[config.mk]
export PLATFORM = ihp-sg13g2
export DESIGN_NAME = in_ep_scheduler
export DESIGN_NICKNAME = d
export VERILOG_FILES = /design/src/rtl/in_ep_scheduler.sv
export SDC_FILE = /design/constraint.sdc
export NUM_CORES = 1
export LEC_CHECK = 0
export BUFFER_PORTS_ARGS = -buffer_cell sg13g2_buf_2
export CAP_MARGIN = 20
export CORE_MARGIN = 20
export CORE_UTILIZATION = 42
export DETAILED_ROUTE_END_ITERATION = 8
export MAX_ROUTING_LAYER = Metal4
export PLACE_DENSITY = 0.87
export SETUP_SLACK_MARGIN = 0.2
export SLEW_MARGIN = 25
export SYNTH_ARGS = -nofsm -noshare
export SYNTH_HDL_FRONTEND = slang
export SYNTH_SLANG_ARGS = --single-unit
[constraint.sdc]
create_clock -name clk_i -period 1.2 [get_ports clk_i]
set_input_delay 0.24 -clock clk_i [delete_from_list [all_inputs] [get_ports clk_i]]
set_output_delay 0.24 -clock clk_i [all_outputs]
set_load 0.005 [all_outputs]
[src/rtl/in_ep_scheduler.sv]
// Routes the shared SIE IN-transaction handshake to one of N_EPS IN FIFOs,
// answering NAK/STALL and tracking per-endpoint DATA0/DATA1 and packet byte count.
module in_ep_scheduler #(
    parameter int N_EPS            = 4,
    parameter int IN_MAXPACKETSIZE = 8,
    localparam int CNT_W           = $clog2(IN_MAXPACKETSIZE + 1)
) (
    input  logic               clk_i,
    input  logic               rstn_i,
    input  logic               clk_gate_i,
    input  logic [3:0]         sie_in_ep_i,
    input  logic               sie_in_req_i,
    input  logic               sie_in_ready_i,
    input  logic               sie_in_data_ack_i,
    output logic [7:0]         sie_in_data_o,
    output logic               sie_in_valid_o,
    output logic               sie_in_nak_o,
    output logic               sie_in_stall_o,
    output logic               sie_in_toggle_o,
    output logic [N_EPS-1:0]   fifo_in_req_o,
    output logic [N_EPS-1:0]   fifo_in_ready_o,
    output logic [N_EPS-1:0]   fifo_in_data_ack_o,
    input  logic [8*N_EPS-1:0] fifo_in_data_i,
    input  logic [N_EPS-1:0]   fifo_in_valid_i,
    input  logic [N_EPS-1:0]   fifo_in_empty_i,
    input  logic [N_EPS-1:0]   ep_enable_i,
    input  logic [N_EPS-1:0]   ep_stall_i,
    input  logic [N_EPS-1:0]   toggle_clr_i,
    output logic [3:0]         active_ep_o,
    output logic [CNT_W-1:0]   byte_cnt_o
);

    typedef enum logic [1:0] {IDLE, XFER, WAIT_ACK} state_t;

    state_t             state_q, state_d;
    logic [N_EPS-1:0]   sel_q, sel_d;       // selected endpoint kept one-hot
    logic [N_EPS-1:0]   tog_q, tog_d;
    logic [3:0]         active_ep_q, active_ep_d;
    logic [CNT_W-1:0]   byte_cnt_q, byte_cnt_d;
    logic               nak_q, nak_d;
    logic               stall_q, stall_d;
    logic               pid_q, pid_d;

    logic [N_EPS-1:0]   ep_sel;
    logic               hit, stall_hit, empty_hit, sel_valid, gate_ok;
    logic [7:0]         sel_data;

    for (genvar gi = 0; gi < N_EPS; gi++) begin : g_decode
        assign ep_sel[gi] = (sie_in_ep_i == 4'(gi + 1));
    end

    assign hit       = |(ep_sel & ep_enable_i);
    assign stall_hit = |(ep_sel & ep_enable_i & ep_stall_i);
    assign empty_hit = |(ep_sel & ep_enable_i & fifo_in_empty_i);
    assign sel_valid = |(sel_q & fifo_in_valid_i);
    // Strobes are held off while reset is asserted so the FIFOs never move mid-reset.
    assign gate_ok   = clk_gate_i & rstn_i;

    always_comb begin
        sel_data = '0;
        for (int i = 0; i < N_EPS; i++) begin
            if (sel_q[i]) sel_data = sel_data | fifo_in_data_i[8*i +: 8];
        end
    end

    always_comb begin
        state_d            = state_q;
        sel_d              = sel_q;
        tog_d              = tog_q;
        active_ep_d        = active_ep_q;
        byte_cnt_d         = byte_cnt_q;
        nak_d              = nak_q;
        stall_d            = stall_q;
        pid_d              = pid_q;
        fifo_in_req_o      = '0;
        fifo_in_ready_o    = '0;
        fifo_in_data_ack_o = '0;

        if (gate_ok && sie_in_req_i && sie_in_ready_i) begin
            nak_d   = 1'b0;
            stall_d = 1'b0;
            state_d = IDLE;
            if (stall_hit) begin
                stall_d = 1'b1;
            end else if (empty_hit) begin
                nak_d = 1'b1;
            end else if (hit) begin
                fifo_in_req_o = ep_sel;
                sel_d         = ep_sel;
                active_ep_d   = sie_in_ep_i;
                pid_d         = |(tog_q & ep_sel);
                byte_cnt_d    = '0;
                state_d       = XFER;
            end
        end else if (gate_ok && sie_in_ready_i && !sie_in_data_ack_i && state_q == XFER) begin
            fifo_in_ready_o = sel_q;
            if (sel_valid) begin
                if (byte_cnt_q != CNT_W'(IN_MAXPACKETSIZE)) byte_cnt_d = byte_cnt_q + 1'b1;
            end else begin
                state_d = WAIT_ACK;
            end
        end else if (gate_ok && sie_in_ready_i && sie_in_data_ack_i && state_q == WAIT_ACK) begin
            fifo_in_ready_o    = sel_q;
            fifo_in_data_ack_o = sel_q;
            tog_d              = tog_q ^ sel_q;
            state_d            = IDLE;
        end

        // A clear wins over an ACK flip landing on the same bit period.
        if (clk_gate_i) tog_d = tog_d & ~toggle_clr_i;
    end

    always_ff @(posedge clk_i or negedge rstn_i) begin
        if (!rstn_i) begin
            state_q     <= IDLE;
            sel_q       <= '0;
            tog_q       <= '0;
            active_ep_q <= '0;
            byte_cnt_q  <= '0;
            nak_q       <= 1'b0;
            stall_q     <= 1'b0;
            pid_q       <= 1'b0;
        end else begin
            state_q     <= state_d;
            sel_q       <= sel_d;
            tog_q       <= tog_d;
            active_ep_q <= active_ep_d;
            byte_cnt_q  <= byte_cnt_d;
            nak_q       <= nak_d;
            stall_q     <= stall_d;
            pid_q       <= pid_d;
        end
    end

    assign sie_in_data_o   = (state_q != IDLE) ? sel_data : 8'd0;
    assign sie_in_valid_o  = (state_q != IDLE) && sel_valid;
    assign sie_in_nak_o    = nak_q;
    assign sie_in_stall_o  = stall_q;
    assign sie_in_toggle_o = pid_q;
    assign active_ep_o     = active_ep_q;
    assign byte_cnt_o      = byte_cnt_q;

endmodule

# Yosys cells after proc, flatten, opt, wreduce, memory -nomap -nowiden
# Index checks and enable logic that the tools add are counted.
[totals]
output_inout_bits = 32
register_bits = 21
[op_classes]
eq_ne = 11
muxes = 35
n_addsub = 1
n_reduce_logical = 22
n_bitwise = 14
[ops]
columns = ["operator", "count"]
rows = [
  ["4-bit 2-to-1 mux", 20],
  ["8-bit 2-to-1 mux", 5],
  ["4-bit bitwise AND", 6],
  ["8-bit bitwise OR", 3],
  ["4-bit OR reduction", 5],
  ["4-bit by 2-bit equality test with 1-bit output (second input constant)", 2],
  ["1-bit logical AND", 8],
  ["2-bit 2-to-1 mux", 4],
  ["2-bit nonzero test", 4],
  ["1-bit 2-to-1 mux", 6],
  ["2-bit != test (second input constant)", 3],
  ["6-bit AND reduction", 1],
  ["4-bit by 1-bit adder with 4-bit output (second input constant)", 1],
  ["4-bit by 1-bit equality test with 1-bit output (second input constant)", 1],
  ["4-bit by 3-bit equality test with 1-bit output (second input constant)", 1],
  ["4-bit != test (second input constant)", 1],
  ["4-bit inverter", 1],
  ["4-bit AND reduction", 1],
  ["4-bit XOR", 1],
  ["3-bit != test (second input constant)", 1],
  ["3-bit nonzero test", 1],
  ["2-bit by 1-bit equality test with 1-bit output (second input constant)", 1],
  ["2-bit equality test (second input constant)", 1],
  ["1-bit inverter", 2],
  ["3 further kinds", 3],
]

# Longest topological paths before layout
# Gate-level depths: netlist (run 1).
[depth]
word_depth = 9
ltp_mapped = 9
depth_no_buf = 6

# Worst setup path before layout (run 1)
# OpenSTA, ideal clock, no wires.
[synth_timing]
kind = "input to output"
from = "input sie_in_ep_i[0]"
to = "output fifo_in_req_o[3]"
path_buffers = 1
setup_slack_ps = -23
arrival_ps = 983
path_stages = 7
required_ps = 960
path_cell_list = "buf_8 or2_2 nor3_1 a221oi_1 and2_1 nand2_1 nor4_1"
[synth_between]
elab_chain_cells = 7
word_cells_on_any_way = 14
[synth_lines]
columns = ["item", "line_no", "source"]
rows = [
  ["start: declaration", "11", "input logic [3:0] sie_in_ep_i,"],
  ["4-bit by 1-bit equality test with 1-bit output (tied with other cells)", "49", "assign ep_sel[gi] = (sie_in_ep_i == 4'(gi + 1));"],
  ["4-bit bitwise AND", "52, 53, 54", ""],
  ["4-bit OR reduction / 4-bit bitwise AND (equally long branches)", "52, 54", ""],
  ["4-bit 2-to-1 mux / 4-bit OR reduction (equally long branches)", "87, 54", ""],
  ["4-bit 2-to-1 mux", "85", "end else if (empty_hit) begin"],
  ["4-bit 2-to-1 mux *", "83", "if (stall_hit) begin"],
  ["4-bit 2-to-1 mux *", "79", "if (gate_ok && sie_in_req_i && sie_in_ready_i) begin"],
  ["end: declaration", "20", "output logic [N_EPS-1:0] fifo_in_req_o,"],
]
# Every way passes the cells marked *; elsewhere a longest branch is shown, timed or not.

# Worst setup path in the final report (run 1)
[layout_timing]
from = "input sie_in_ep_i[3]"
to = "output fifo_in_req_o[1]"
# The elaborated chain is that of the path after synthesis.

==> out/metrics.yaml, run 1 <==
worst_setup_path:
  crit_type: "in -> out"
  r2r-end: "byte_cnt_o[3]"
  r2r_start: "state_q[0]"
  start_kind: "primary input"
  critPathLaunch: "sie_in_ep_i[3]"
  cp.arrival_ns: 1.17
  ff2ff_setup_slack_ns: 0.05
  endpoint_kind: "primary output"
  reg2reg_depth: 7
  crit_required_ns: 0.96
  cp_max_fo: 5
final_layout:
  area_growth_pct: 72.5
  fin_nets: 428
  postLayoutCellArea_sq_um: 4670
  fin_cells: 367
  drive_gt1_share_pct: 44.4
  antennaDiodeCount: 0
min_path:
  min_path_type: "in -> reg"
  hold_path.startpoint: "toggle_clr_i[2]"
  hold_path_depth: 2
  worstHoldEndpoint: "tog_q[2]"
power_and_ir_drop:
  finalPower_mw: 1.84
  p_leak_nw: 129
  ir_drop_mv: 3.71
  power.density_nw_per_um2: 395
clocking:
  clockRootBuffer: "buf_4"
  clk_latency_ns: 0.20
  cts_tree: "done"
  cts_buffers: 5
  cts_sinks: 21
  cts_max_level: 2
  cts.clk_slew.worst_paths_ns: 0.05
  holdBufCountCts: 0
  clock_path_buffers: 2
route:
  dr.pass1.iters: 4
  drtAntennaViolNets: 0
  vias: 2158
  drt_iter0_drc: 163
  wl_per_cell_microns: 28.1
  viasPerCell: 5.88
  drt-total-wl_microns: 10300
  drc: 0
yosys:
  ys_ff_latch: 21
  ys.flop_type: "dfrbpq_1"
  yosys-top-cells-count: "21 x a22oi_1, 21 x dfrbpq_1, 20 x a21oi_1, 16 x nand2_1, 12 x and2_1"
  postSynthCellCount: 182
  yosys_warnings: 1
  synth.distinct_cells: 29
  syn-num-nets: 244
  ys_seq_area_share_pct: 38.0
  avgSynthCellArea_sq_um: 14.9
  yosys.area.top_type: "dfrbpq_1"
  synth.top_cell.area_share_pct: 38.0
  netlist_area_sq_um: 2710
  netlist_top_cells_area: "dfrbpq_1 38%, a22oi_1 8.4%, a21oi_1 6.7%"
placed_design:
  portBuffers: 93
  gp_congestion: 0.737
  place_ws_ns: -0.227
  dp.cells: 313
  dpl.hpwl_microns: 7120
  dpl-instance-area_sq_um: 3750
grt:
  grt_pass1_wl_microns: 13800
  track_usage_pct: 12.2
  gr-total-overflow: 0
  antenna_found_initial: 0
  grt_pass1_vias: 2030
  grt_max_degree: 9
timing:
  hold_viol_final: 0
  maxSlewViolCount: 0
  rsz0062_at_grt: "yes"
  worst_pin_slew_ns: 0.242
  fmax_ghz: 0.707
  period_needed_ns: 1.41
  drv_fanout: 0
  hold_slack_ns: 0.180
  skew_ns: 0.00813
  fin_ws_ns: -0.215
  setup_viol: 18
  period_share_pct: 118
  slew_headroom_pct: 90.3
floorplan:
  dieArea_sq_um: 14500
  rows: 20
  io_pins: 94
  coreArea_sq_um: 6020
  die_width_microns: 120
  taps: 0
  die_y_microns: 120
  start_util_pct: 44.9
flow_run:
  drv_cap: 0
outcome:
  status: "finished, violations left"
  violations: "negative setup slack"
placed cells by master, fill, tap and decap left out, drive strengths merged:
| cell type | count |
|---|---|
| a21o | 2 |
| nand3 | 9 |
| nor4 | 5 |
| and3 | 1 |
| buf | 190 |
| a22oi | 21 |
| nand3b | 5 |
| inv | 12 |
| or2 | 4 |
| xnor2 | 4 |
| nand4 | 3 |
| and4 | 4 |
| a21oi | 20 |
| nor3 | 7 |
| nand2b | 1 |
| and2 | 12 |
| dfrbpq | 21 |
| a221oi | 1 |
| o21ai | 8 |
| nand2 | 16 |
| mux2 | 7 |
| nor2 | 9 |
| nor2b | 5 |
critical path, stage by stage:
cell and delay (ns):
buf_16 0.05, or2_2 0.09, nor3_2 0.04, a221oi_1 0.24, and2_2 0.19, nand2_2 0.08
buf_2 0.10, nor2_2 0.05, buf_2 0.09
registers in the layout (all words and copies together) (netlist names):
name	count
active_ep_o	4
byte_cnt_o	4
sel_q	4
tog_q	4
state_q	2
sie_in_nak_o	1
sie_in_stall_o	1
sie_in_toggle_o	1
worst max path at each step:
stage | to | slack [ns] | cells after the start
6_report | fifo_in_req_o[1] | -0.21 | 9
2_1_floorplan | active_ep_o[1] | -0.008 | 8
4_1_cts | fifo_in_req_o[3] | -0.11 | 8
3_3_place_gp | fifo_in_req_o[3] | -0.12 | 8
5_1_grt | fifo_in_req_o[1] | -0.25 | 9
3_5_place_dp | fifo_in_req_o[3] | -0.23 | 8
where the power goes:
part	total, mW	switching, mW	internal, mW
registers	1.05	0.0312	1.01
clock network	0.338	0.176	0.161
logic	0.460	0.209	0.251
total	1.84	0.417	1.43
kinds of logic (layout without fill, tap and decap cells):
logic type,Yosys count,in the layout,synth area share (%)
simple gates,81,81,28.2
compound gates,52,52,19.3
flops,21,21,38.0
buf+inv,17,202,7.64
xor+xnor,4,4,2.15
mux,7,7,4.69
layout make-up:
type | instances | area [sq um]
inverter | 9 | 50.8
timing repair buffer | 185 | 1870
fill | 259 | 1360
clock buffer | 5 | 72.6
multi-input combinational | 144 | 1610
clock inverter | 3 | 16.3
sequential | 21 | 1040
layer usage:
| metal | routed length [microns] | global-route usage [%] | vias up |
|---|---|---|---|
| Metal2 | 4880 | 21.7 | 968 |
| Metal5 | 0 | - | - |
| Metal1 | - | - | 1051 |
| Metal4 | 908 | 0.703 | 0 |
| Metal3 | 4520 | 13.8 | 139 |
timing repair:
item                                    CTS  global route
gates cloned                              0             0
setup buffers                            32            14
gates resized for setup                  50            33
endpoints found under the setup margin   34            42
pin swaps                                24            20
per-stage QoR:
step	setup TNS (ns)	util, %
after floorplan	-0.0165	-
after global placement	-1.15	62.3
after detailed placement	-1.85	62.3
after CTS	-0.416	72.9
after global routing	-3.14	77.5
final	-1.89	77.5
(Power assumes the default switching activity.)
==> run 2, diff against run 1 <==
--- a/config.mk
+++ b/config.mk
@@ -8,10 +8,10 @@
 export BUFFER_PORTS_ARGS = -buffer_cell sg13g2_buf_2
 export CAP_MARGIN = 20
 export CORE_MARGIN = 20
-export CORE_UTILIZATION = 42
+export CORE_UTILIZATION = 47
 export DETAILED_ROUTE_END_ITERATION = 8
 export MAX_ROUTING_LAYER = Metal4
-export PLACE_DENSITY = 0.87
+export PLACE_DENSITY = 0.91
 export SETUP_SLACK_MARGIN = 0.2
 export SLEW_MARGIN = 25
 export SYNTH_ARGS = -nofsm -noshare
==> constraint.sdc (replaced) <==
create_clock -name clk_i -period 1.6 [get_ports clk_i]
set_input_delay 0.32 -clock clk_i [delete_from_list [all_inputs] [get_ports clk_i]]
set_output_delay 0.32 -clock clk_i [all_outputs]
set_load 0.005 [all_outputs]
==> run 2 against run 1 <==
  * Largest power group unchanged
  * Cell count is 12% lower
  * First-iteration DRC count increased by 6.1%
  * Largest cell class is now multi-input combinational cells
  * Clock skew down 0.0040 ns
  * The run now ends clean
==> out/metrics.yaml, run 2 (synthesis results as in run 1) <==
outcome:
  status: "complete, no violations"
timing:
  slew_headroom_pct: 91.3  # +1.0 points
  setup_viol: 0  # -18
  drv_fanout: 0  # unchanged
  period_share_pct: 95.2
  fin_setup_tns_ns: 0  # +1.89 ns
  maxSlewViolCount: 0  # unchanged
  hold_slack_ns: 0.259  # +0.0791 ns
  fmax_ghz: 0.657
  rsz0062_at_grt: "yes"
  worst_pin_slew_ns: 0.217  # -0.0251 ns
  skew_ns: 0.00418  # -0.00395 ns
  hold_viol_final: 0  # unchanged
  period_needed_ns: 1.52
floorplan:
  die_width_microns: 116  # -3.6%
  io_pins: 94  # unchanged
  taps: 0  # unchanged
  rows: 19  # -5.0%
  start_util_pct: 50.0  # +5.1 points
  coreArea_sq_um: 5410  # -10%
  die_y_microns: 116  # -3.6%
  dieArea_sq_um: 13400  # -7.2%
final_layout:
  multiInputGateArea_sq_um: 1540  # -4.5%
  fin_nets: 385  # -10%
  fin_util_pct: 75.8  # -1.7 points
  drive_gt1_share_pct: 40.7  # -3.7 points
  area_growth_pct: 51.6
  regArea_sq_um: 1030  # -1.0%
  final_cell_mix: "96 x buf_2, 36 x buf_1, 21 x a22oi_1, 21 x dfrbpq_1, 18 x a21oi_1"
  antennaDiodeCount: 0  # unchanged
  fillCellCount: 233  # -10%
  fin_cells: 324  # -12%
  final_common_cell: "buf_2"
min_path:
  min_path_type: "in -> reg"
worst_setup_path:
  path_cells: "buf_16 > nor2b_2 > buf_2 > and4_1 > nor4_2 > buf_2 > buf_2 > nand4_1 > buf_4 > buf_8 > mux2_1"
  path_common_cell: "buf_2"
  crit_type: "in -> reg"
  cp_slowest_cell: "nor4_2"
  cp.arrival_ns: 1.59  # +0.42 ns
  crit_required_ns: 1.67  # +0.71 ns
  ff2ff_setup_slack_ns: 0.47  # +0.42 ns
  cp_max_fo: 7  # +2
  start_kind: "primary input"
  worst-path-buf-inv: 6  # +3
  cpPeakStageDelay_ns: 0.20  # -0.04 ns
  path_delay_family: "buffers and inverters"
  endpoint_kind: "register"
power_and_ir_drop:
  ir_drop_mv: 14.3  # +290%
  p_leak_nw: 116  # -10%
  power.density_nw_per_um2: 313  # -21%
grt:
  grt_max_degree: 9  # unchanged
  antenna_found_initial: 0  # unchanged
  grt_pass1_vias: 1847  # -9.0%
  grt_pass1_wl_microns: 13100  # -5.0%
  metal2_usage_pct: 20.9  # -0.87 points
  gr-total-overflow: 0  # unchanged
  grt_busiest_layer: "Metal2"
  grtUsagemetal3_pct: 14.3  # +0.54 points
  grt_util_metal4_pct: 0.806  # +0.10 points
  track_usage_pct: 12.2  # about the same
clocking:
  cts_max_level: 2  # unchanged
  cts_sinks: 21  # unchanged
  clockRootBuffer: "buf_4"
  cts.clk_slew.worst_paths_ns: 0.05  # about the same
  cts_buffers: 5  # unchanged
  cts_tree: "done"
  clock_path_buffers: 2  # unchanged
  clk_latency_ns: 0.19  # about the same
route:
  drtAntennaViolNets: 0  # unchanged
  vias: 1988  # -7.9%
  dr.pass1.iters: 4  # unchanged
  drt_iter0_drc: 173  # +6.1%
  drt-total-wl_microns: 9150  # -11%
  viasPerCell: 6.14  # +4.3%
  drc: 0  # unchanged
  wl_per_cell_microns: 28.2  # +0.58%
placed_design:
  portBuffers: 93  # unchanged
  dp.cells: 292  # -6.7%
  dpl.hpwl_microns: 6930  # -2.7%
  gp_congestion: 0.796  # +8.0%
flow_run:
  drv_cap: 0  # unchanged
-- run 2: cell types whose count changed in the layout (fill, tap and decap cells not counted), sizes merged --
cell / change
buf: -43
-- run 2: power by group --
part	internal, mW	switching, mW
Combinational	0.128	0.121
Clock	0.121	0.127
Sequential	0.758	0.0290
Total	1.01	0.277
-- run 2: through the flow --
step | worst slack (ns) | cell area (sq um) | total power [mW]
2_1_floorplan | 0.217 | 2710 | 0.879
3_3_place_gp | 0.0770 | 3580 | 1.00
3_5_place_dp | -0.0189 | 3580 | 1.01
4_1_cts | 0.135 | 3930 | 1.26
5_1_grt | 0.0294 | 4100 | 1.33
6_report | 0.0775 | 4100 | 1.28
-- run 2: worst register-to-register path: stages (launching register included) --
cell and delay (ns):
dfrbpq_1 0.27, a22oi_1 0.10, and2_1 0.13, nor3_1 0.15, nand2_1 0.14, nand2_2 0.07
mux2_1 0.16
-- run 2: worst paths after layout --
path / startpoint / endpoint / depth (start not counted)
setup / recovery: sie_in_ep_i[0] / sel_q[0] / 11
hold / removal: toggle_clr_i[0] / tog_q[0] / 2
setup reg to reg: sel_q[2] / byte_cnt_o[3] / 6
hold reg to reg: active_ep_o[3] / active_ep_o[3] / 1
max in group asynchronous: rstn_i / sel_q[3] / 4
min in group asynchronous: rstn_i / byte_cnt_o[1] / 2
-- run 2: repair_timing --
item                       4_1_cts  5_1_grt
gates resized for setup         24       20
setup endpoints to repair        5       26
pin swaps                        9        6
setup buffers                   14       10
hold buffers                     0        0
-- run 2: layer usage --
layer | part of all wire, % | wire length (microns) | vias up
Metal1 | - | - | 969
Metal2 | 47 | 4280 | 901
Metal3 | 47 | 4320 | 118
Metal4 | 6.0 | 550 | 0
Metal5 | 0 | 0 | -
-- run 2: final cells by class --
class | instances | area share (%)
inverters | 9 | 1.24
repair buffers | 142 | 34.0
flip-flops and latches | 21 | 25.1
clock buffers | 5 | 1.77
multi-input cells | 144 | 37.6
clock inverters | 3 | 0.398
==> run 3, diff against run 2 <==
--- a/config.mk
+++ b/config.mk
@@ -8,10 +8,11 @@
 export BUFFER_PORTS_ARGS = -buffer_cell sg13g2_buf_2
 export CAP_MARGIN = 20
 export CORE_MARGIN = 20
-export CORE_UTILIZATION = 47
+export CORE_UTILIZATION = 48
+export CTS_BUF_LIST = sg13g2_buf_8
 export DETAILED_ROUTE_END_ITERATION = 8
 export MAX_ROUTING_LAYER = Metal4
-export PLACE_DENSITY = 0.91
+export PLACE_DENSITY = 0.93
 export SETUP_SLACK_MARGIN = 0.2
 export SLEW_MARGIN = 25
 export SYNTH_ARGS = -nofsm -noshare
==> run 3 against run 2 <==
  * Flip-flop and latch count did not move
  * Die area fell by 1.4%
  * First-iteration DRC count fell by 42%
  * Hold slack improved by 0.027 ns
  * Fmax fell by 2.3%
  * Largest cell class unchanged
  * Total power rose by 9.5%
  * Non-clock buffer count fell by 1
  * Global-route usage fell by 0.60 points
  * Combinational power barely moved
  * Register-to-register slack got worse by 0.13 ns
  * Highest routed layer unchanged
  * Final area rose by 1.2%
  * Clock-buffer cell count did not move
  * Critical path type is now in -> out
==> out/metrics.yaml, run 3 (synthesis results as in run 1) <==
grt:
  track_usage_pct: 11.6  # -0.60 points
  antenna_found_initial: 0  # unchanged
  grt_pass1_wl_microns: 12000  # -8.5%
  gr-total-overflow: 0  # unchanged
  grt_pass1_vias: 1841  # -0.32%
  grt_max_degree: 9  # unchanged
outcome:
  status: "complete, no violations"
worst_setup_path:
  r2r-end: "byte_cnt_o[3]"
  ff2ff_setup_slack_ns: 0.34  # -0.13 ns
  worstSetupEndpoint: "fifo_in_req_o[2]"
  cp.arrival_ns: 1.24  # -0.35 ns
  cp_slowest_cell: "a221oi_1"
  reg2reg_depth: 6  # unchanged
  crit_type: "in -> out"
  endpoint_kind: "primary output"
  r2r_start: "sel_q[1]"
  cp_max_fo: 4  # -3
  cpPeakStageDelay_ns: 0.23  # +0.03 ns
  crit_required_ns: 1.28  # -0.39 ns
  critPathLaunch: "sie_in_ep_i[3]"
  start_kind: "primary input"
  path_cells: "buf_16 > nand2b_2 > nor3_2 > a221oi_1 > and2_2 > nand2_2 > buf_8 > nor2_2 > buf_2"
route:
  vias: 1965  # -1.2%
  drc: 0  # unchanged
  drt_iter0_drc: 101  # -42%
  viasPerCell: 6.08  # -0.85%
  drtAntennaViolNets: 0  # unchanged
  drt-total-wl_microns: 8710  # -4.9%
  dr.pass1.iters: 4  # unchanged
  wl_per_cell_microns: 27.0  # -4.6%
clocking:
  cts.clk_slew.worst_paths_ns: 0.03  # -0.02 ns
  cts_tree: "done"
  cts_buffers: 5  # unchanged
  clk_latency_ns: 0.14  # -0.05 ns
  cts_sinks: 21  # unchanged
  clockRootBuffer: "buf_8"
  clock_path_buffers: 2  # unchanged
  cts_max_level: 2  # unchanged
  holdBufCountCts: 0  # unchanged
timing:
  fmax_ghz: 0.642  # -2.3%
  period_needed_ns: 1.56  # +0.0356 ns
  maxSlewViolCount: 0  # unchanged
  slew_headroom_pct: 89.5  # -1.8 points
  fin_setup_tns_ns: 0  # unchanged
  hold_viol_final: 0  # unchanged
  skew_ns: 0.00236  # -0.00182 ns
  setup_viol: 0  # unchanged
  rsz0062_at_grt: "yes"
  period_share_pct: 97.4  # +2.2 points
  hold_slack_ns: 0.286  # +0.0272 ns
  worst_pin_slew_ns: 0.263  # +0.0460 ns
  fin_ws_ns: 0.0419  # -0.0356 ns
  drv_fanout: 0  # unchanged
floorplan:
  dieArea_sq_um: 13200  # -1.4%
  die_y_microns: 115  # -0.69%
  start_util_pct: 50.3  # +0.32 points
  coreArea_sq_um: 5380  # -0.64%
  die_width_microns: 115  # -0.69%
  rows: 19  # unchanged
  io_pins: 94  # unchanged
  taps: 0  # unchanged
placed_design:
  place_ws_ns: 0.0102  # +0.0291 ns
  dp.cells: 287  # -1.7%
  dpl.hpwl_microns: 6580  # -5.0%
  gp_congestion: 0.717  # -10%
  dpl-instance-area_sq_um: 3540  # -0.96%
  portBuffers: 93  # unchanged
final_layout:
  fillCellCount: 212  # -9.0%
  fin_cells: 323  # -0.31%
  area_growth_pct: 53.4
  final_common_cell: "buf_2"
  final_cell_mix: "93 x buf_2, 39 x buf_1, 21 x a22oi_1, 21 x dfrbpq_1, 18 x a21oi_1"
  antennaDiodeCount: 0  # unchanged
  drive_gt1_share_pct: 39.6  # -1.1 points
  postLayoutCellArea_sq_um: 4150  # +1.2%
  fin_nets: 384  # -0.26%
flow_run:
  drv_cap: 0  # unchanged
power_and_ir_drop:
  p_leak_nw: 118  # +1.7%
  power.density_nw_per_um2: 338  # +8.2%
  ir_drop_mv: 4.34  # -70%
min_path:
  min_path_type: "reg -> reg"
==> run 3: through the flow <==
step	utilization, %	power [mW]
floorplan	-	0.879
global placement	65.9	0.995
detailed placement	65.9	1.00
CTS	71.9	1.39
global route	77.2	1.46
finish	77.2	1.40
==> run 3: worst min path at each step <==
stage	depth (start not counted)	to	startpoint	slack, ns
global route	1	active_ep_o[3]	active_ep_o[3]	0.30
floorplan	1	active_ep_o[3]	active_ep_o[3]	0.26
global placement	1	active_ep_o[3]	active_ep_o[3]	0.26
finish	1	active_ep_o[3]	active_ep_o[3]	0.29
detailed placement	1	active_ep_o[3]	active_ep_o[3]	0.28
CTS	1	active_ep_o[3]	active_ep_o[3]	0.29
==> run 3: area by class of cell <==
| cell class | instances | area (sq um) | share of cell area (%) |
|---|---|---|---|
| timing repair buffer | 141 | 1390 | 33.4 |
| multi-input combinational | 144 | 1550 | 37.4 |
| sequential | 21 | 1030 | 24.8 |
| clock buffer | 5 | 118 | 2.84 |
| inverter | 9 | 49.0 | 1.18 |
| clock inverter | 3 | 16.3 | 0.393 |
==> run 3: critical path: cells and delay by family <==
kind            cells  cell delay (ns)
simple gates        5             0.44
compound gates      1             0.23
buf+inv             3             0.23
==> run 3: report_power, final <==
part	switching [mW]	internal, mW
Sequential	0.0274	0.761
Combinational	0.118	0.129
Clock	0.134	0.236
==> run 3: routing by layer <==
metal   routed length [microns]  vias up  global-route usage (%)
Metal3                     4170      100                    14.1
Metal2                     3950      901                    19.9
Metal4                      577        0                   0.186
Metal5                        0        -                       -
Metal1                        -      964                       -
==> run 3: repair_timing <==
action                     in CTS  in global routing
pin swaps                       8                  9
gates resized for setup        18                 19
setup buffers                  12                 16
setup endpoints to repair       4                 25
